The PDK used here is ASAP7 with modified .lib files: the timing, capacitance and power values were changed, while the .lef, .gds and wire RC files are unchanged. All results below are for the modified .lib, and differ from what the original PDK gives.

**src/rtl/transmitter_native.sv**
```systemverilog
// transmitter_native: UART transmitter fed from a FIFO read port.
// Each word becomes one idle-high asynchronous frame: start bit, WORD_WIDTH
// data bits LSB first, optional even-parity bit, one stop bit.
// Optional feature macro: TRANSMITTER_NATIVE_PARITY_EN (inserts the parity bit).
module transmitter_native #(
  parameter logic [31:0] CLOCK_FREQUENCY = 32'd100_000_000,
  parameter logic [31:0] BAUD_RATE       = 32'd115200,
  parameter logic [31:0] WORD_WIDTH      = 32'd8
) (
  input  logic                  clk,
  input  logic                  rst,
  input  logic [WORD_WIDTH-1:0] din,
  input  logic                  empty,
  output logic                  re,
  output logic                  dout,
  output logic                  busy
);

  localparam int unsigned CPB = CLOCK_FREQUENCY / BAUD_RATE;
`ifdef TRANSMITTER_NATIVE_PARITY_EN
  localparam int unsigned N = WORD_WIDTH + 3;
`else
  localparam int unsigned N = WORD_WIDTH + 2;
`endif
  localparam int unsigned BW = $clog2(N + 1);

  localparam logic [31:0]   CPB_LAST = 32'(CPB - 1);
  localparam logic [BW-1:0] BIT_LAST = BW'(N - 1);

  localparam logic [1:0] STATE_IDLE      = 2'd0;
  localparam logic [1:0] STATE_READ      = 2'd1;
  localparam logic [1:0] STATE_LOAD      = 2'd2;
  localparam logic [1:0] STATE_SEND_BITS = 2'd3;

  logic [1:0]    state;
  logic [N-1:0]  frame;
  logic [BW-1:0] bit_cnt;
  logic [31:0]   clk_cnt;

  // The line is the bottom of the frame register; it is all ones whenever
  // no frame is in flight, so the line idles high without extra muxing.
  assign dout = frame[0];
  assign re   = (state == STATE_READ);
  assign busy = (state != STATE_IDLE);

  // Sequencer and frame shifter: fetch a word, load it, shift it out one
  // bit every CPB cycles, back-filling with ones so the stop bit falls out last.
  always_ff @(posedge clk) begin
    if (rst) begin
      state   <= STATE_IDLE;
      frame   <= '1;
      bit_cnt <= '0;
      clk_cnt <= '0;
    end else begin
      case (state)
        STATE_IDLE: begin
          if (!empty) state <= STATE_READ;
        end
        STATE_READ: begin
          state <= STATE_LOAD;
        end
        STATE_LOAD: begin
`ifdef TRANSMITTER_NATIVE_PARITY_EN
          frame <= {1'b1, ^din, din, 1'b0};
`else
          frame <= {1'b1, din, 1'b0};
`endif
          bit_cnt <= '0;
          clk_cnt <= '0;
          state   <= STATE_SEND_BITS;
        end
        STATE_SEND_BITS: begin
          if (clk_cnt == CPB_LAST) begin
            clk_cnt <= '0;
            frame   <= {1'b1, frame[N-1:1]};
            bit_cnt <= bit_cnt + 1'b1;
            if (bit_cnt == BIT_LAST) state <= STATE_IDLE;
          end else begin
            clk_cnt <= clk_cnt + 32'd1;
          end
        end
        default: state <= STATE_IDLE;
      endcase
    end
  end

endmodule

```
**config.mk**
```make
export PLATFORM = asap7
export DESIGN_NAME = transmitter_native
export DESIGN_NICKNAME = d
export VERILOG_FILES = /design/src/rtl/transmitter_native.sv
export SDC_FILE = /design/constraint.sdc
export NUM_CORES = 1
export LEC_CHECK = 0
export BUFFER_PORTS_ARGS = -buffer_cell BUFx2_ASAP7_75t_R
export CAP_MARGIN = 15
export CORE_MARGIN = 1.2
export CORE_UTILIZATION = 40
export CORNER = TC
export CTS_CLUSTER_SIZE = 25
export DETAILED_ROUTE_END_ITERATION = 8
export GPL_TIMING_DRIVEN = 1
export PLACE_DENSITY = 0.69
export SETUP_SLACK_MARGIN = 10.0
export SLEW_MARGIN = 20
export SYNTH_ARGS = -nofsm -noshare
export SYNTH_HDL_FRONTEND = slang
export SYNTH_SLANG_ARGS = --single-unit
export TC_NLDM_LIB_FILES = /design/modified/asap7sc7p5t_AO_RVT_TT_nldm_211120.lib /design/modified/asap7sc7p5t_INVBUF_RVT_TT_nldm_220122.lib /design/modified/asap7sc7p5t_OA_RVT_TT_nldm_211120.lib /design/modified/asap7sc7p5t_SIMPLE_RVT_TT_nldm_211120.lib /design/modified/asap7sc7p5t_SEQ_RVT_TT_nldm_220123.lib
```
**constraint.sdc**
```tcl
# times in ps, capacitances in fF
create_clock -name clk -period 600 [get_ports clk]
set_input_delay 120 -clock clk [delete_from_list [all_inputs] [get_ports clk]]
set_output_delay 120 -clock clk [all_outputs]
set_load 5 [all_outputs]
```
**asap7_excerpts/config.mk**
```make
# From asap7/config.mk (excerpt)
# The design's config.mk overrides what is set with ?=.
export DONT_USE_CELLS          = *x1p*_ASAP7* *xp*_ASAP7*
export DONT_USE_CELLS          += SDF* ICG*
export IO_PLACER_H             ?= M4
export IO_PLACER_V             ?= M5
export PLACE_DENSITY ?= 0.60
export MIN_ROUTING_LAYER       ?= M2
export MIN_CLK_ROUTING_LAYER   ?= M4
export MAX_ROUTING_LAYER       ?= M7
```
**asap7_excerpts/tech.lef**
```lef
# From asap7/lef/asap7_tech_1x_201209.lef (excerpt)
LAYER M2
  TYPE ROUTING ;
  DIRECTION HORIZONTAL ;
  WIDTH 0.018 ;
  PITCH 0.045 0.036 ;
END M2
LAYER M3
  TYPE ROUTING ;
  DIRECTION VERTICAL ;
  PITCH 0.036 ;
  WIDTH 0.018 ;
END M3
LAYER M4
  TYPE ROUTING ;
  DIRECTION HORIZONTAL ;
  PITCH 0.048 ;
  WIDTH 0.024 ;
END M4
LAYER M5
  TYPE ROUTING ;
  DIRECTION VERTICAL ;
  PITCH 0.048 ;
  WIDTH 0.024 ;
END M5
LAYER M6
  TYPE ROUTING ;
  DIRECTION HORIZONTAL ;
  PITCH 0.064 ;
  WIDTH 0.032 ;
END M6
LAYER M7
  TYPE ROUTING ;
  DIRECTION VERTICAL ;
  PITCH 0.064 ;
  WIDTH 0.032 ;
  TYPE ROUTING ;
  DIRECTION VERTICAL ;
END M7
# From asap7/lef/asap7sc7p5t_28_R_1x_220121a.lef (excerpt)
SITE asap7sc7p5t
  CLASS CORE ;
  SIZE 0.054 BY 0.270 ;
END asap7sc7p5t
```
**asap7_excerpts/setRC.tcl**
```tcl
# From asap7/setRC.tcl (excerpt)
# Resistance in kohm and capacitance in fF, per um of wire. Final timing uses extracted values instead.
set_layer_rc -layer M2 -resistance 4.62311E-02 -capacitance 1.84542E-01
set_layer_rc -layer M3 -resistance 3.63251E-02 -capacitance 1.53955E-01
set_layer_rc -layer M4 -resistance 2.03083E-02 -capacitance 1.89434E-01
set_layer_rc -layer M5 -resistance 1.93005E-02 -capacitance 1.71593E-01
set_layer_rc -layer M6 -resistance 1.18619E-02 -capacitance 1.76146E-01
set_layer_rc -layer M7 -resistance 1.25311E-02 -capacitance 1.47030E-01
set_wire_rc -signal -resistance 3.23151E-02 -capacitance 1.73323E-01
set_wire_rc -clock -resistance 5.13971E-02 -capacitance 1.44549E-01
```
**asap7_excerpts/modified/cells.lib**
```liberty
/* modified .lib (not the original values) */
/* Excerpt of the modified library that the flow read. It holds, for a selection of cell families,
   the type with the most instances after synthesis of run 1. It also covers part of the worst setup
   path after synthesis of run 1. Some of that path's arcs have their delay table, with only the
   index points near the path's slews and loads. Where several tables fit an arc's edges, the
   slowest sets its delay; tables that set no delay on this path are left out. Further tables are
   examples, with their first few index points only. All files have the units and conditions of the
   first. Everything else is left out. */
/* /design/modified/asap7sc7p5t_AO_RVT_TT_nldm_211120.lib (modified) */
library (asap7sc7p5t_AO_RVT_TT_nldm_211120) {
  delay_model : table_lookup;
  capacitive_load_unit (1,ff);
  leakage_power_unit : "1pW";
  time_unit : "1ps";
  voltage_unit : "1V";
  input_threshold_pct_fall : 50;
  input_threshold_pct_rise : 50;
  nom_voltage : 0.7;
  output_threshold_pct_fall : 50;
  output_threshold_pct_rise : 50;
  slew_lower_threshold_pct_fall : 10;
  slew_lower_threshold_pct_rise : 10;
  slew_upper_threshold_pct_fall : 90;
  slew_upper_threshold_pct_rise : 90;
  lu_table_template (delay_template_7x7_x1) {
    variable_1 : input_net_transition;
    variable_2 : total_output_net_capacitance;
  }
  cell (AO21x1_ASAP7_75t_R) {
    area : 0.08748;
    leakage_power () {
      value : 207.479;
    }
    pin (Y) {
      direction : output;
      function : "(A1 * A2) + (B)";
      timing () {
        related_pin : "A1";
        timing_sense : positive_unate;
        timing_type : combinational;
        cell_rise (delay_template_7x7_x1) {
          index_1 ("5, 10, 20");
          index_2 ("0.72, 1.44, 2.88");
          values ( \
            "21.3722, 25.567, 33.1894", \
            "22.7923, 26.9851, 34.6005", \
            "25.4009, 29.5981, 37.229" \
          );
        }
      }
    }
    pin (A1) {
      direction : input;
      capacitance : 0.556025;
    }
    pin (A2) {
      direction : input;
      capacitance : 0.57002;
    }
    pin (B) {
      direction : input;
      capacitance : 0.570737;
    }
  }
}
/* /design/modified/asap7sc7p5t_INVBUF_RVT_TT_nldm_220122.lib (modified) */
library (asap7sc7p5t_INVBUF_RVT_TT_nldm_211120) {
  lu_table_template (delay_template_7x7_x1) {
    variable_1 : input_net_transition;
    variable_2 : total_output_net_capacitance;
  }
  cell (BUFx2_ASAP7_75t_R) {
    area : 0.0729;
    leakage_power () {
      value : 345.158;
    }
    pin (Y) {
      direction : output;
      function : "A";
    }
    pin (A) {
      direction : input;
      capacitance : 0.470166;
    }
  }
  cell (BUFx6f_ASAP7_75t_R) {
    area : 0.1458;
    pin (Y) {
      direction : output;
      function : "A";
      timing () {
        related_pin : "A";
        timing_sense : positive_unate;
        timing_type : combinational;
        cell_fall (delay_template_7x7_x1) {
          index_1 ("10, 20, 40");
          index_2 ("2.88, 5.76, 11.52");
          values ( \
            "26.5287, 29.9043, 35.5554", \
            "31.8906, 35.2184, 40.87", \
            "40.9106, 44.4034, 50.2515" \
          );
        }
      }
    }
    pin (A) {
      direction : input;
      capacitance : 1.05853;
    }
  }
  cell (INVx1_ASAP7_75t_R) {
    area : 0.04374;
    leakage_power () {
      value : 128.92;
    }
    pin (Y) {
      direction : output;
      function : "!A";
      timing () {
        related_pin : "A";
        timing_sense : negative_unate;
        timing_type : combinational;
        cell_rise (delay_template_7x7_x1) {
          index_1 ("5, 10");
          index_2 ("0.72, 1.44");
          values ( \
            "6.28551, 8.95554", \
            "7.91642, 10.5705" \
          );
        }
      }
    }
    pin (A) {
      direction : input;
      capacitance : 0.644725;
    }
  }
}
/* /design/modified/asap7sc7p5t_OA_RVT_TT_nldm_211120.lib (modified) */
library (asap7sc7p5t_OA_RVT_TT_nldm_211120) {
  lu_table_template (delay_template_7x7_x1) {
    variable_1 : input_net_transition;
    variable_2 : total_output_net_capacitance;
  }
  cell (OA21x2_ASAP7_75t_R) {
    area : 0.10206;
    leakage_power () {
      value : 426.773;
    }
    pin (Y) {
      direction : output;
      function : "(A1 * B) + (A2 * B)";
      timing () {
        related_pin : "A1";
        timing_sense : positive_unate;
        timing_type : combinational;
        cell_rise (delay_template_7x7_x1) {
          index_1 ("5, 10, 20");
          index_2 ("1.44, 2.88, 5.76");
          values ( \
            "19.9832, 23.4771, 29.5413", \
            "21.424, 24.9156, 30.9723", \
            "24.5602, 27.9987, 34.066" \
          );
        }
      }
    }
    pin (A1) {
      direction : input;
      capacitance : 0.449294;
    }
    pin (A2) {
      direction : input;
      capacitance : 0.473762;
    }
    pin (B) {
      direction : input;
      capacitance : 0.46385;
    }
  }
}
/* /design/modified/asap7sc7p5t_SIMPLE_RVT_TT_nldm_211120.lib (modified) */
library (asap7sc7p5t_SIMPLE_RVT_TT_nldm_211120) {
  lu_table_template (delay_template_7x7_x1) {
    variable_1 : input_net_transition;
    variable_2 : total_output_net_capacitance;
  }
  power_lut_template (power_template_7x7_x1) {
    variable_1 : input_transition_time;
    variable_2 : total_output_net_capacitance;
  }
  cell (AND2x2_ASAP7_75t_R) {
    area : 0.08748;
    leakage_power () {
      value : 188.73;
    }
    pin (Y) {
      direction : output;
      function : "(A * B)";
      timing () {
        related_pin : "B";
        timing_sense : positive_unate;
        timing_type : combinational;
        cell_rise (delay_template_7x7_x1) {
          index_1 ("5, 10, 20");
          index_2 ("1.44, 2.88");
          values ( \
            "27.1424, 32.1996", \
            "29.4588, 34.5064", \
            "33.7261, 38.7365" \
          );
        }
      }
    }
    pin (A) {
      direction : input;
      capacitance : 0.502659;
    }
    pin (B) {
      direction : input;
      capacitance : 0.547375;
    }
  }
  cell (NAND2x1_ASAP7_75t_R) {
    area : 0.08748;
    leakage_power () {
      value : 166.961;
    }
    pin (Y) {
      direction : output;
      function : "(!A) + (!B)";
      timing () {
        related_pin : "A";
        timing_sense : negative_unate;
        timing_type : combinational;
        cell_rise (delay_template_7x7_x1) {
          index_1 ("5, 10, 20");
          index_2 ("0.72, 1.44");
          values ( \
            "11.7261, 15.0757", \
            "13.6645, 17.124", \
            "17.7983, 21.1926" \
          );
        }
      }
      internal_power () {
        related_pin : "B";
        rise_power (power_template_7x7_x1) {
          index_1 ("5, 10");
          index_2 ("0.72, 1.44");
          values ( \
            "0.16675, 0.173383", \
            "0.16019, 0.165387" \
          );
        }
      }
    }
    pin (A) {
      direction : input;
      capacitance : 0.92087;
    }
    pin (B) {
      direction : input;
      capacitance : 0.921008;
    }
  }
  cell (NOR2x1_ASAP7_75t_R) {
    area : 0.08748;
    leakage_power () {
      value : 95.1928;
    }
    pin (Y) {
      direction : output;
      function : "(!A * !B)";
      timing () {
        related_pin : "A";
        timing_sense : negative_unate;
        timing_type : combinational;
        cell_rise (delay_template_7x7_x1) {
          index_1 ("5, 10, 20");
          index_2 ("0.72, 1.44, 2.88");
          values ( \
            "9.59102, 12.4904, 18.2021", \
            "11.1448, 14.0671, 19.8085", \
            "13.6119, 16.8636, 22.6358" \
          );
        }
      }
    }
    pin (A) {
      direction : input;
      capacitance : 1.1015;
    }
    pin (B) {
      direction : input;
      capacitance : 1.1189;
    }
  }
  cell (OR3x1_ASAP7_75t_R) {
    area : 0.08748;
    leakage_power () {
      value : 163.986;
    }
    pin (Y) {
      direction : output;
      function : "(A) + (B) + (C)";
      timing () {
        related_pin : "B";
        timing_sense : positive_unate;
        timing_type : combinational;
        cell_fall (delay_template_7x7_x1) {
          index_1 ("10, 20, 40");
          index_2 ("0.72, 1.44");
          values ( \
            "39.4274, 44.3756", \
            "42.7332, 47.6834", \
            "48.916, 53.9265" \
          );
        }
      }
      internal_power () {
        related_pin : "C";
        rise_power (power_template_7x7_x1) {
          index_1 ("5, 10");
          index_2 ("0.72, 1.44");
          values ( \
            "0.0908025, 0.0946016", \
            "0.0874546, 0.0911831" \
          );
        }
      }
    }
    pin (A) {
      direction : input;
      capacitance : 0.455462;
    }
    pin (B) {
      direction : input;
      capacitance : 0.425858;
    }
    pin (C) {
      direction : input;
      capacitance : 0.426078;
    }
  }
  cell (OR4x1_ASAP7_75t_R) {
    area : 0.10206;
    pin (Y) {
      direction : output;
      function : "(A) + (B) + (C) + (D)";
      timing () {
        related_pin : "C";
        timing_sense : positive_unate;
        timing_type : combinational;
        cell_fall (delay_template_7x7_x1) {
          index_1 ("10, 20");
          index_2 ("1.44, 2.88, 5.76");
          values ( \
            "56.7081, 65.8254, 81.0533", \
            "59.5188, 68.6115, 83.8539" \
          );
        }
      }
    }
    pin (A) {
      direction : input;
      capacitance : 0.459055;
    }
    pin (B) {
      direction : input;
      capacitance : 0.424928;
    }
    pin (C) {
      direction : input;
      capacitance : 0.421788;
    }
    pin (D) {
      direction : input;
      capacitance : 0.436769;
    }
  }
  cell (OR5x1_ASAP7_75t_R) {
    area : 0.11664;
    pin (Y) {
      direction : output;
      function : "(A) + (B) + (C) + (D) + (E)";
      timing () {
        related_pin : "C";
        timing_sense : positive_unate;
        timing_type : combinational;
        cell_fall (delay_template_7x7_x1) {
          index_1 ("40, 80");
          index_2 ("0.72, 1.44");
          values ( \
            "69.0309, 75.3252", \
            "77.8335, 84.3227" \
          );
        }
      }
    }
    pin (A) {
      direction : input;
      capacitance : 0.397829;
    }
    pin (B) {
      direction : input;
      capacitance : 0.361644;
    }
    pin (C) {
      direction : input;
      capacitance : 0.360365;
    }
    pin (D) {
      direction : input;
      capacitance : 0.36085;
    }
    pin (E) {
      direction : input;
      capacitance : 0.389577;
    }
  }
  cell (XOR2x2_ASAP7_75t_R) {
    area : 0.16038;
    leakage_power () {
      value : 418.766;
    }
    pin (Y) {
      direction : output;
      function : "(A * !B) + (!A * B)";
      timing () {
        related_pin : "B";
        timing_sense : negative_unate;
        timing_type : combinational;
        when : "A";
        cell_rise (delay_template_7x7_x1) {
          index_1 ("10, 20, 40");
          index_2 ("1.44, 2.88");
          values ( \
            "33.2467, 36.9235", \
            "36.6072, 40.2836", \
            "42.3072, 46.0475" \
          );
        }
      }
    }
    pin (A) {
      direction : input;
      capacitance : 1.01292;
    }
    pin (B) {
      direction : input;
      capacitance : 1.06923;
    }
  }
}
/* /design/modified/asap7sc7p5t_SEQ_RVT_TT_nldm_220123.lib (modified) */
library (asap7sc7p5t_SEQ_RVT_TT_nldm_220123) {
  lu_table_template (delay_template_7x7) {
    variable_1 : input_net_transition;
    variable_2 : total_output_net_capacitance;
  }
  power_lut_template (passive_power_template_7x1) {
    variable_1 : input_transition_time;
  }
  cell (DFFHQNx1_ASAP7_75t_R) {
    area : 0.2916;
    leakage_power () {
      value : 305.55;
    }
    pin (QN) {
      direction : output;
      function : "IQN";
      timing () {
        related_pin : "CLK";
        timing_sense : non_unate;
        timing_type : rising_edge;
        cell_fall (delay_template_7x7) {
          index_1 ("5, 10");
          index_2 ("1.44, 2.88, 5.76");
          values ( \
            "71.387, 83.1123, 100.633", \
            "73.8368, 85.5632, 103.085" \
          );
        }
      }
    }
    pin (CLK) {
      direction : input;
      capacitance : 0.526957;
      internal_power () {
        when : "(!D * !QN)";
        fall_power (passive_power_template_7x1) {
          index_1 ("5, 10, 20");
          values ( \
            "0.367256, 0.365059, 0.361284" \
          );
        }
      }
    }
    pin (D) {
      direction : input;
      capacitance : 0.620292;
    }
    ff (IQN,IQNN) {
      clocked_on : "CLK";
      next_state : "!D";
    }
  }
}
```
# results with the modified .lib
---- The excerpt's cells in the synthesized netlist of run 1 ----
cells by type
  cell              number  area of all instances (um2)
  DFFHQNx1          47      13.705
  NAND2x1           32      2.799
  BUFx2             20      1.458
  OR3x1             19      1.662
  OA21x2            15      1.531
  AND2x2            15      1.312
  INVx1             15      0.656
  AO21x1            14      1.225
  OR4x1             13      1.327
  NOR2x1            12      1.050
  XOR2x2            5       0.802
  OR5x1             5       0.583
  BUFx6f            3       0.437
  other types (15)  83      9.739
  total             298     38.287

---- Slew, load and delay along the worst setup path after synthesis of run 1 ----
No wires, ideal clock.
launch
  path kind ............................... flip-flop to flip-flop
  clock arrival at the launching flip-flop .. 0.0 ps
arcs
  cell      arc        transitions   input slew (ps)  load (fF)  arc delay (ps)  output arrival (ps)
  DFFHQNx1  CLK -> QN  rise -> fall  0.0              4.14       88.4            88.4
  OR5x1     C -> Y     fall -> fall  60.6             1.06       76.6            164.9
  BUFx6f    A -> Y     fall -> fall  26.6             5.34       37.8            202.7
  OR3x1     B -> Y     fall -> fall  16.8             1.06       44.0            246.7
  BUFx6f    A -> Y     fall -> fall  19.9             5.31       34.7            281.4
  OR4x1     C -> Y     fall -> fall  16.3             2.82       67.2            348.6
  XOR2x2    B -> Y     fall -> rise  39.2             0.55       39.8            388.3
  AND2x2    B -> Y     rise -> rise  9.4              0.62       26.3            414.6
at the end point
  arrival time ............................ 414.6 ps
  required time ........................... 571.1 ps
  slack ................................... 156.5 ps

# results with the modified .lib
==> results, run 1 <==
- The via density per instance is 6.90.
- The number of buffer and inverter instances along the worst setup path is 2.
- The number of setup buffers added after CTS is 0.
- The clock edge transition at the registers on the reported setup and hold paths is 65 ps.
- The remaining global-route overflow is 0.
- The critical path is of the register to output pin type.
- The final cell count without fillers is 369.
- Once detailed placement completed, the half-perimeter wirelength came to about 430 µm.
- The signal on the critical path passes through INVx1 -> AND2x2 -> BUFx2.
- The overall power after layout is 126 µW.
- The global-route wire length before repair is 1070 µm.
- The headroom to the max-slew limit is 0.441.
- The die is ~12 µm wide.
- The placement row count is 35.
- The effective utilization at floorplan is 0.417.
- The worst-case IR drop observed on VDD is between 0.8 and 0.9 mV.
- The ratio of final minimum period to clock period is 0.855.
- The family with the most delay on the worst path is flip-flops.
- By area the synthesized netlist is led by DFFHQNx1_ASAP7_75t_R 36%, NAND2x1_ASAP7_75t_R 7.3%, OR3x1_ASAP7_75t_R 4.3%.
- The clock sink total is 47.
- The routed layout has 2546 vias.
- Setup repair after global routing left no endpoint under its margin.
- After clock tree synthesis, the flow added hold-fix buffers numbering 0.
- Post-CTS repair changed the size of 0 cells.
- The number of antenna repair diodes is 0.
- The transition time at the pin with the least slew margin is roughly 180 ps.
- The path class of the lowest-slack min-delay path is input pin to register.
- The longest clock path from root to sink contains 2 buffers.
- The arrival time reported for the critical path endpoint is 393 ps.
- The post-placement cell count is between 300 and 400.
- The area growth from synthesis to layout is 5.48%.
- Of the synthesized area, sequential elements account for 0.358.
- The clock latency on the worst-skew pair is 92 ps.
- For the final routed database, the setup TNS stands at 0 ps.
- The maximum clock rate is 1950 MHz.
- Entering global routing, the biggest net connects 27 pins.
- Of all cell types, the one taking the most synthesized area is DFFHQNx1_ASAP7_75t_R.
- The total area inside the core boundary comes to between 90 and 100 µm².
- The vertical extent of the die is around 12 µm.
- The largest fanout on the critical path is 15.
- The count of buffers inserted at the top-level ports is 13.
- The final setup violation count is 0.
- The synthesized netlist contains 28 unique library cells.
- The synthesized netlist occupies a cell area of approximately 38 µm².
- The violation count after the first detailed-route iteration is 81.
- The required time of the critical path is 480 ps.
- In the layout the commonest cells are 47 x DFFHQNx1_ASAP7_75t_R, 32 x NAND2x1_ASAP7_75t_R, 19 x OR3x1_ASAP7_75t_R, 18 x BUFx2_ASAP7_75t_R.
- Across the run, the number of max-cap violations was 0.
- For this design the static power due to leakage is 60.6 nW.
- The antenna violation net count after detailed routing is 0.
- The number of nets in the synthesized netlist is 309.
- The number of warnings issued by yosys is 1.
- The final weighted congestion in routability-driven placement is 0.565.
- The number of buffers inserted during clock tree synthesis is 5.
- In this run the mean area of a mapped cell was 0.128 µm².
- The total of flip-flops plus latches after synthesis is 47.
- The share of synthesized area in the top cell type comes to 0.358.
- The sort of element at the start of the critical path is a register.
- The setup check on the worst reg-to-reg path leaves a slack of 114 ps.
- The number of endpoints with negative hold slack in the final report is 0.
- The number of global-route vias before repair is 2289.
- The power per standard cell area is 3130 nW/µm².
- The CTS tree is done.
- The smallest clock period supported by the final layout is computed as 513 ps.
- After detailed routing, the number of remaining DRC violations is 0.
- The tree is rooted in a BUFx2_ASAP7_75t_R.
- For this run, the detailed router's first-pass iteration total came to 4.
- The total I/O pin count is 14.
- The post-layout net count is 309.
- For the final database, setup skew stands at 12.0 ps.
- The library cell used most frequently in the layout, excluding fill and tap cells, is DFFHQNx1_ASAP7_75t_R.
- The number of pins with negative max-slew slack in the final report is 0.
- STA classifies the critical path endpoint as an output pin.
- The routed design has 636 µm of wire.
- The largest single stage delay on the critical path is 125 ps.
- The flow ran to the end, and the final reports show no timing, DRC or antenna violations.
- The standard cell with the maximum stage delay on the critical path is DFFHQNx1_ASAP7_75t_R.
- The mean routed wirelength per cell is 1.72 µm.
- In this run the number of H-tree levels came out at 2.
- In the final layout, the share of cells above drive strength 1 is 0.318.
- The synthesized instance count is 298.
- The floorplan step defined a die boundary enclosing 148 µm².
- In the global route stage, overall resource usage came out at 0.0533.
==> layout make-up <==
cell class                      instances  area (µm²)
Clock inverter                          1      0.0875
Tap cell                               70        2.04
Inverter                               15       0.656
Timing Repair Buffer                   16        1.21
Fill cell                             457        51.5
Multi-Input combinational cell        213        22.0
Sequential cell                        47        13.7
Clock buffer                            7       0.656
==> stage by stage <==
step | utilization | hold WS (ps) | cell area (µm²) | setup slack [ps]
6_report | 0.440 | 54.3 | 40.4 | 86.9
5_1_grt | 0.440 | 48.1 | 40.4 | 68.6
4_1_cts | 0.440 | 51.9 | 40.4 | 85.7
3_5_place_dp | 0.432 | 85.4 | 39.6 | 127
3_3_place_gp | 0.432 | 84.0 | 39.6 | 134
2_1_floorplan | - | 80.1 | 38.3 | 156
==> power by group <==
part	internal [mW]	leakage (nW)	total, mW	switching [mW]
registers	0.0610	13.7	0.0634	0.00238
clock network	0.0105	2.16	0.0435	0.0330
logic	0.00672	44.8	0.0194	0.0126
==> sequential cells by signal, summed over array words and instances (netlist names) <==
name     cells
bit_cnt      4
state        2
frame        9
clk_cnt     32
==> path summary, 6_finish.rpt <==
| path | startpoint | end | cells after the start |
|---|---|---|---|
| min | empty | state[0] | 3 |
| max | state[0] | re | 3 |
| min reg2reg | clk_cnt[23] | clk_cnt[23] | 1 |
| max reg2reg | clk_cnt[0] | clk_cnt[30] | 5 |
==> synth_stat cells <==
cell type             instances
NAND2x1_ASAP7_75t_R          32
AOI21x1_ASAP7_75t_R           8
AND2x2_ASAP7_75t_R           15
BUFx2_ASAP7_75t_R            20
OR4x1_ASAP7_75t_R            13
OR3x1_ASAP7_75t_R            19
OR5x1_ASAP7_75t_R             5
AO22x1_ASAP7_75t_R            1
AO211x2_ASAP7_75t_R           7
AO21x1_ASAP7_75t_R           14
OA211x2_ASAP7_75t_R          10
OA21x2_ASAP7_75t_R           15
INVx1_ASAP7_75t_R            15
NOR2x1_ASAP7_75t_R           12
NOR3x1_ASAP7_75t_R            1
NAND3x1_ASAP7_75t_R           1
AND3x2_ASAP7_75t_R            2
AO221x1_ASAP7_75t_R           1
XOR2x2_ASAP7_75t_R            5
AND4x1_ASAP7_75t_R            8
OA31x2_ASAP7_75t_R            1
AO32x1_ASAP7_75t_R            2
OR4x2_ASAP7_75t_R             1
OAI21x1_ASAP7_75t_R          11
DFFHQNx1_ASAP7_75t_R         47
BUFx6f_ASAP7_75t_R            3
AND3x1_ASAP7_75t_R           14
OR2x2_ASAP7_75t_R            15
==> layer usage <==
layer / vias up / wire [µm] / GRT usage / share of wire
M6: 0 / 0 / 0 / 0
M1: 1046 / - / - / -
M3: 89 / 296 / 0.0986 / 0.47
M5: 0 / 18 / 0.0181 / 0.028
M7: - / 0 / 0 / 0
M4: 17 / 31 / 0.0130 / 0.049
M2: 1394 / 290 / 0.131 / 0.46
==> worst min-delay path, stage by stage <==
cell and delay, ps:
BUFx2_ASAP7_75t_R 20, INVx1_ASAP7_75t_R 6, OA211x2_ASAP7_75t_R 28
==> cells by family (layout without fill, tap and decap cells) <==
logic type | count (synthesis) | after routing | synth area share
compound gates | 70 | 70 | 0.222
xor+xnor | 5 | 5 | 0.0209
flops | 47 | 47 | 0.358
simple gates | 138 | 138 | 0.332
buf+inv | 38 | 39 | 0.0666
Note: power is estimated with default switching activity, not from simulation.
==> run 2, diff against run 1 <==
==> constraint.sdc (replaced) <==
# times in ps, capacitances in fF
create_clock -name clk -period 616 [get_ports clk]
set_input_delay 123.2 -clock clk [delete_from_list [all_inputs] [get_ports clk]]
set_output_delay 123.2 -clock clk [all_outputs]
set_load 5 [all_outputs]
# results with the modified .lib
==> run 2 against run 1 <==
Net effect: sequential power decreased by 3%; final area increased by 0.69%; first-iteration DRC count decreased by 11%; core utilization increased by 0.30 points; die area unchanged; clock power increased by 12%; via count increased by 0.35%; clock skew decreased by 2.9 ps; non-clock buffer count unchanged; critical path depth unchanged.
==> results, run 2 (synthesized netlist as in run 1, its figures left out) <==
- The arrival time reported for the critical path endpoint is 396 ps.
- Setup repair after global routing left no endpoint under its margin.
- The floorplan step defined a die boundary enclosing 148 µm².
- The tightest min-delay check is of the input pin to register type.
- The routed wire length on M3 is 303 µm.
- The count of buffers inserted at the top-level ports is 13.
- The flip-flop count of the largest register, all copies and words added is 32.
- The register with the most flip-flops is clk_cnt.
- The wire length after detailed routing is 637 µm.
- The clock reaches the later pin of the worst-skew pair after between 80 and 90 ps.
- The sort of element at the start of the critical path is a register.
- At the pin with the least slew margin, the transition time is 175 ps.
- Hold repair after CTS inserted 0 buffers.
- For the worst setup path, the data required time is 493 ps.
- The post-cts repair resize count is 0.
- The leakage power total is 61.9 nW.
- From bottom edge to top edge, the die measures 12.2 µm.
- The fill cell instance count of the final layout is 478.
- VDD sags by at most 0.983 mV.
- Once placement completed, the tool counted placed cells totaling 361.
- The clock edge transition at the registers on the reported setup and hold paths is 68 ps.
- The headroom to the max-slew limit is 0.455.
- The floorplan has 35 rows.
- The flow ran to the end, and the final reports show no timing, DRC or antenna violations.
- The ratio of final minimum period to clock period is 0.843.
- The number of buffers added for setup after CTS is 0.
- Entering global routing, the biggest net connects 27 pins.
- Using the TritonRoute via totals, the vias-per-cell ratio works out to 6.92.
- The CTS tree is done.
- The effective utilization at floorplan is 0.417.
- The total area inside the core boundary comes to 91.9 µm².
- Of the cells placed in the final design, the portion with a size suffix greater than 1 is 0.318.
- The type of destination of the critical path is an output pin.
- The number of global-route vias before repair is 2419.
- The area growth from synthesis to layout is 6.21%.
- The post-route setup TNS is 0 ps.
- 0 antenna diodes ended up in the layout.
- The deepest level of the CTS H-tree is 2.
- The cell sitting at the root of the clock tree is a BUFx2_ASAP7_75t_R.
- Across the routed clock network, the largest skew measured is a little over 9 ps.
- The area taken by flip-flops and latches is 13.7 µm².
- The count of unresolved DRC violations after routing is 0.
- The first global-routing pass estimated 1100 µm of wire.
- Setup violations remaining at the end of the flow were counted as 0.
- The mean routed wirelength per cell is 1.73 µm.
- Summing all multi-input logic gate instances after layout gives 22.0 µm².
- Static timing analysis puts the maximum clock frequency at around 1900 MHz.
- The number of cells on the worst reg-to-reg path is 5.
- The tree built by TritonCTS fans out to 47 sinks.
- Clock tree synthesis inserted a total of 5 buffers.
- The final cell count without fillers is 369.
- The detailed router finished its first iteration with just over 70 violations.
- For this block, wires on M2 add up to 279 µm.
- The floorplan step set the die width to roughly 12 µm.
- In this run the worst path has a maximum fanout of 15.
- The detail route stage leaves a number of antenna-violating nets equal to 0.
- The critical path is of the register to output pin type.
- The number of endpoints with negative hold slack in the final report came to 0.
- In the global route stage, overall resource usage came out at 0.0543.
- The post-layout net count is around 310.
- For this design the top-level I/O count stands at 14.
- The remaining global-route overflow is 0.
- The number of max-capacitance violations reported is 0.
- The depth of the worst hold-timing path is 3.
- In the final layout, the registers with the most flip-flops are clk_cnt x32, frame x9, bit_cnt x4.
- The via total after detailed routing is 2555.
- The first-pass detailed-route iteration total is 4.
- The final critical-path required period is 519 ps.
- The number of pins with negative max-slew slack in the final report was 0.
- Leaving out fill and tap cells, the most frequent cells in the layout are 47 x DFFHQNx1_ASAP7_75t_R, 32 x NAND2x1_ASAP7_75t_R, 19 x OR3x1_ASAP7_75t_R, 18 x BUFx2_ASAP7_75t_R.
- The most common cell after layout, fill and taps aside is DFFHQNx1_ASAP7_75t_R.
- The maximum buffer depth of the clock tree is 2.
- The wire-length estimate of the detail-placed layout is 440 µm.
- Detailed routing placed a total of approximately 37 µm of wire on M4.
- The power per standard cell area is 3190 nW/µm².
- At the end of routability-driven placement, the weighted congestion stood at approximately 0.58.
## run 2: cell count changes in the layout (fill, tap and decap cells not counted)
cell	before	now
BUFx24_ASAP7_75t_R	0	1
INVx3_ASAP7_75t_R	0	1
BUFx6f_ASAP7_75t_R	2	1
INVx4_ASAP7_75t_R	1	0
## run 2: report_power, final
part | internal [mW] | switching, mW
Clock | 0.0166 | 0.0322
Sequential | 0.0594 | 0.00227
Combinational | 0.00655 | 0.0124
Total | 0.0826 | 0.0469
## run 2: worst paths after layout
check               from          end  slack, ps
max             state[0]           re         97
min                empty     state[0]         57
max reg2reg   clk_cnt[0]  clk_cnt[30]        131
min reg2reg  clk_cnt[25]  clk_cnt[25]         84
## run 2: layout make-up
class / instances / share of cell area
clock buffer: 7 / 0.0233
inverter: 15 / 0.0161
sequential: 47 / 0.337
timing repair buffer: 16 / 0.0298
tap: 70 / 0.0502
clock inverter: 1 / 0.00179
multi-input combinational: 213 / 0.542
## run 2: worst max-delay path, stage by stage, from the launching register on
cell	delay [ps]
DFFHQNx1_ASAP7_75t_R	126
INVx1_ASAP7_75t_R	78
AND2x2_ASAP7_75t_R	54
BUFx2_ASAP7_75t_R	43
## run 2: per-layer routing
| layer | vias up | part of all wire | GRT usage |
|---|---|---|---|
| M6 | 0 | 0 | 0 |
| M2 | 1388 | 0.44 | 0.135 |
| M5 | 0 | 0.027 | 0.0173 |
| M3 | 103 | 0.48 | 0.102 |
| M7 | - | 0 | 0 |
| M4 | 18 | 0.058 | 0.0112 |
| M1 | 1046 | - | - |
## run 2: through the flow
stage          setup slack, ps  total power [mW]  area [µm²]  hold slack [ps]  utilization
6_report                  97.0             0.130        40.7             57.0        0.443
5_1_grt                   77.5             0.135        40.7             48.7        0.443
4_1_cts                   97.9             0.130        40.7             54.1        0.443
3_5_place_dp               146            0.0833        39.6             85.7        0.432
3_3_place_gp               150            0.0831        39.6             84.2        0.432
2_1_floorplan              172            0.0806        38.3             80.1            -
==> run 3, diff against run 2 <==
==> constraint.sdc (replaced) <==
# times in ps, capacitances in fF
create_clock -name clk -period 540 [get_ports clk]
set_input_delay 108 -clock clk [delete_from_list [all_inputs] [get_ports clk]]
set_output_delay 108 -clock clk [all_outputs]
set_load 5 [all_outputs]
# results with the modified .lib
==> run 3 against run 2 <==
Net effect: sequential power increased by 14%; clock skew increased by 1.2 ps; worst setup slack got worse by 61 ps; core utilization increased by 0.095 points; sequential cell count unchanged; combinational power increased by 15%; non-clock buffer count increased by 1.
==> results, run 3 (synthesized netlist as in run 1, its figures left out) <==
- STA classifies the critical path startpoint as a register.
- 14 I/O pins were placed.
- The path class of the lowest-slack min-delay path is input pin to register.
- The worst voltage drop across the vdd grid is 1.32 mV.
- The congestion estimate from routability-driven global placement came to about 0.53.
- The first global-routing pass estimated 1080 µm of wire.
- Counting cells, the worst reg-to-reg path comes to 5.
- The number of pins with negative max-slew slack in the final report is 0.
- After detailed routing, the number of remaining DRC violations is 0.
- The number of buffers inserted during clock tree synthesis is 5.
- The headroom to the max-slew limit is 0.462.
- The power per standard cell area is 3620 nW/µm².
- The leakage power total is 62.4 nW.
- The overall power after layout is 148 µW.
- The clock edge transition at the registers on the reported setup and hold paths is 71 ps.
- The type of destination of the critical path is an output pin.
- CTS saw 47 sinks.
- In this run the deepest clock path goes through 2 buffers.
- The remaining global-route overflow is 0.
- The routed wire length on M3 is 304 µm.
- Setup violations remaining at the end of the flow were counted as 0.
- The master cell of the clock root buffer is BUFx2_ASAP7_75t_R.
- The total placed instance area is about 40 µm².
- TritonCTS built the clock tree.
- The count of cell instances traversed by the critical path is 3.
- The register with the most flip-flops in the layout has 32 of them.
- Broken down by cell family, the worst path's largest delay share belongs to flip-flops.
- Relative to the synthesized area, the layout overhead comes to 6.44%.
- The number of global-route vias before repair is roughly 2300.
- The number of endpoints with negative hold slack in the final report came to 0.
- In this run the worst path has a maximum fanout of 15.
- Setup total negative slack on the finished layout was measured at 0 ps.
- The die covers ~150 µm².
- The post-route clock skew is 10.3 ps.
- The repair_antennas step left the layout with diodes totalling 0.
- The share of final-layout standard cells stronger than drive strength 1 is 0.320.
- The register with the most flip-flops is clk_cnt.
- The violation count after the first detailed-route iteration is 71.
- The critical path contains buffers and inverters numbering 2 combined.
- For the worst-skew pair, the clock arrives at the later sink with an insertion delay of between 90 and 100 ps.
- The worst path meets setup with about 36 ps of slack.
- After clock tree synthesis, the setup repair step added 0 buffers.
- Prior to clock tree synthesis, the placed netlist has a worst setup slack of ~69 ps.
- In this run the remaining antenna-violating nets after routing total 0.
- The number of buffers inserted by hold repair at cts is 0.
- The summed area of non-filler cells in the final layout is 40.8 µm².
- The via density per instance is 6.79.
- The sum of net half-perimeters after detailed placement is 436 µm.
- The standard cell with the maximum stage delay on the critical path is DFFHQNx1_ASAP7_75t_R.
- The count of buffers inserted at the top-level ports is 13.
- The largest registers in the layout are clk_cnt x32, frame x9, bit_cnt x4.
- The most common cell after layout, fill and taps aside is DFFHQNx1_ASAP7_75t_R.
- The deepest level of the CTS H-tree is 2.
- The path type of the worst setup path is register to output pin.
- Measured on the finished design, the core utilization comes to 0.444.
- STA puts the critical path data required time at 432 ps.
- Across the run, the number of max-cap violations was 0.
- Leaving out fill and tap cells, the most frequent cells in the layout are 47 x DFFHQNx1_ASAP7_75t_R, 32 x NAND2x1_ASAP7_75t_R, 19 x OR3x1_ASAP7_75t_R, 18 x BUFx2_ASAP7_75t_R.
- The first-pass detailed-route iteration total is 2.
- The post-route worst hold slack is 39.7 ps.
- The via total after detailed routing is 2513.
- Counting I/O delays and the setup requirement, the final critical path takes 504 ps.
- The vertical extent of the die is 12.2 µm.
- At the pin with the least slew margin, the transition time is between 150 and 200 ps.
- The flow ran to the end, and the final reports show no timing, DRC or antenna violations.
- The die is ~12 µm wide.
- For this run, the total global-route usage over all layers was measured as 0.0542.
- The core region is 91.9 µm².
- The stage delay of the slowest cell on the critical path is about 130 ps.
- The finished layout holds 370 standard cells, fillers aside.
- The worst hold path passes through 3 cells.
- Of the available clock period, the critical path in the final layout requires 0.934.
- Gates resized during post-CTS repair numbered 0.
- Dividing the detail-routed wire length by the instance count gives 1.72 µm.
- In the detailed route, the total length drawn on M4 is 26 µm.
- The maximum clock rate is about 2000 MHz.
- Entering global routing, the biggest net connects 29 pins.
- Setup repair after global routing left no endpoint under its margin.
- For this block, the routed nets add up to 635 µm of wire.
- The post-layout net count is just over 300.
- In this run the core area contains 35 standard-cell rows.
- For this configuration, the core starts out at a cell density of 0.417.
- Walking the worst path, the cells encountered are INVx1 -> AND2x2 -> BUFx2.
- For the worst setup path, the data arrival time is 396 ps.
- The post-placement cell count is 362.
- The wire length on M2 is 285 µm.
## run 3: cell types whose count changed in the layout (fill, tap and decap cells not counted)
cell	previous run	this run
BUFx3_ASAP7_75t_R	3	4
## run 3: worst paths after layout
kind / slack [ps] / from / endpoint
worst min-delay path: 40 / empty / state[0]
worst max register to register: 54 / clk_cnt[0] / clk_cnt[30]
worst max-delay path: 36 / state[0] / re
worst min register to register: 83 / clk_cnt[23] / clk_cnt[23]
## run 3: tightest hold or removal path: cells and delay by family
| kind | cells | cell delay [ps] |
|---|---|---|
| buf+inv | 2 | 27 |
| compound gates | 1 | 28 |
## run 3: report_power, final
group,switching (mW),internal (mW),leakage (nW)
clock,0.0365,0.0189,3.39
sequential,0.00247,0.0678,13.7
combinational,0.0142,0.00748,45.3
total,0.0533,0.0942,62.4
## run 3: final cells by class
type | count | area, µm²
fill | 469 | 51.1
clock buffer | 7 | 0.948
multi-input combinational | 213 | 22.0
sequential | 47 | 13.7
clock inverter | 1 | 0.0729
inverter | 15 | 0.656
tap | 70 | 2.04
timing repair buffer | 17 | 1.30
## run 3: routing by layer
metal | global-route usage | up-vias | share of wire
M1 | - | 1048 | -
M2 | 0.129 | 1380 | 0.45
M3 | 0.104 | 70 | 0.48
M4 | 0.0101 | 15 | 0.041
M5 | 0.0206 | 0 | 0.028
M6 | 0 | 0 | 0
M7 | 0 | - | 0
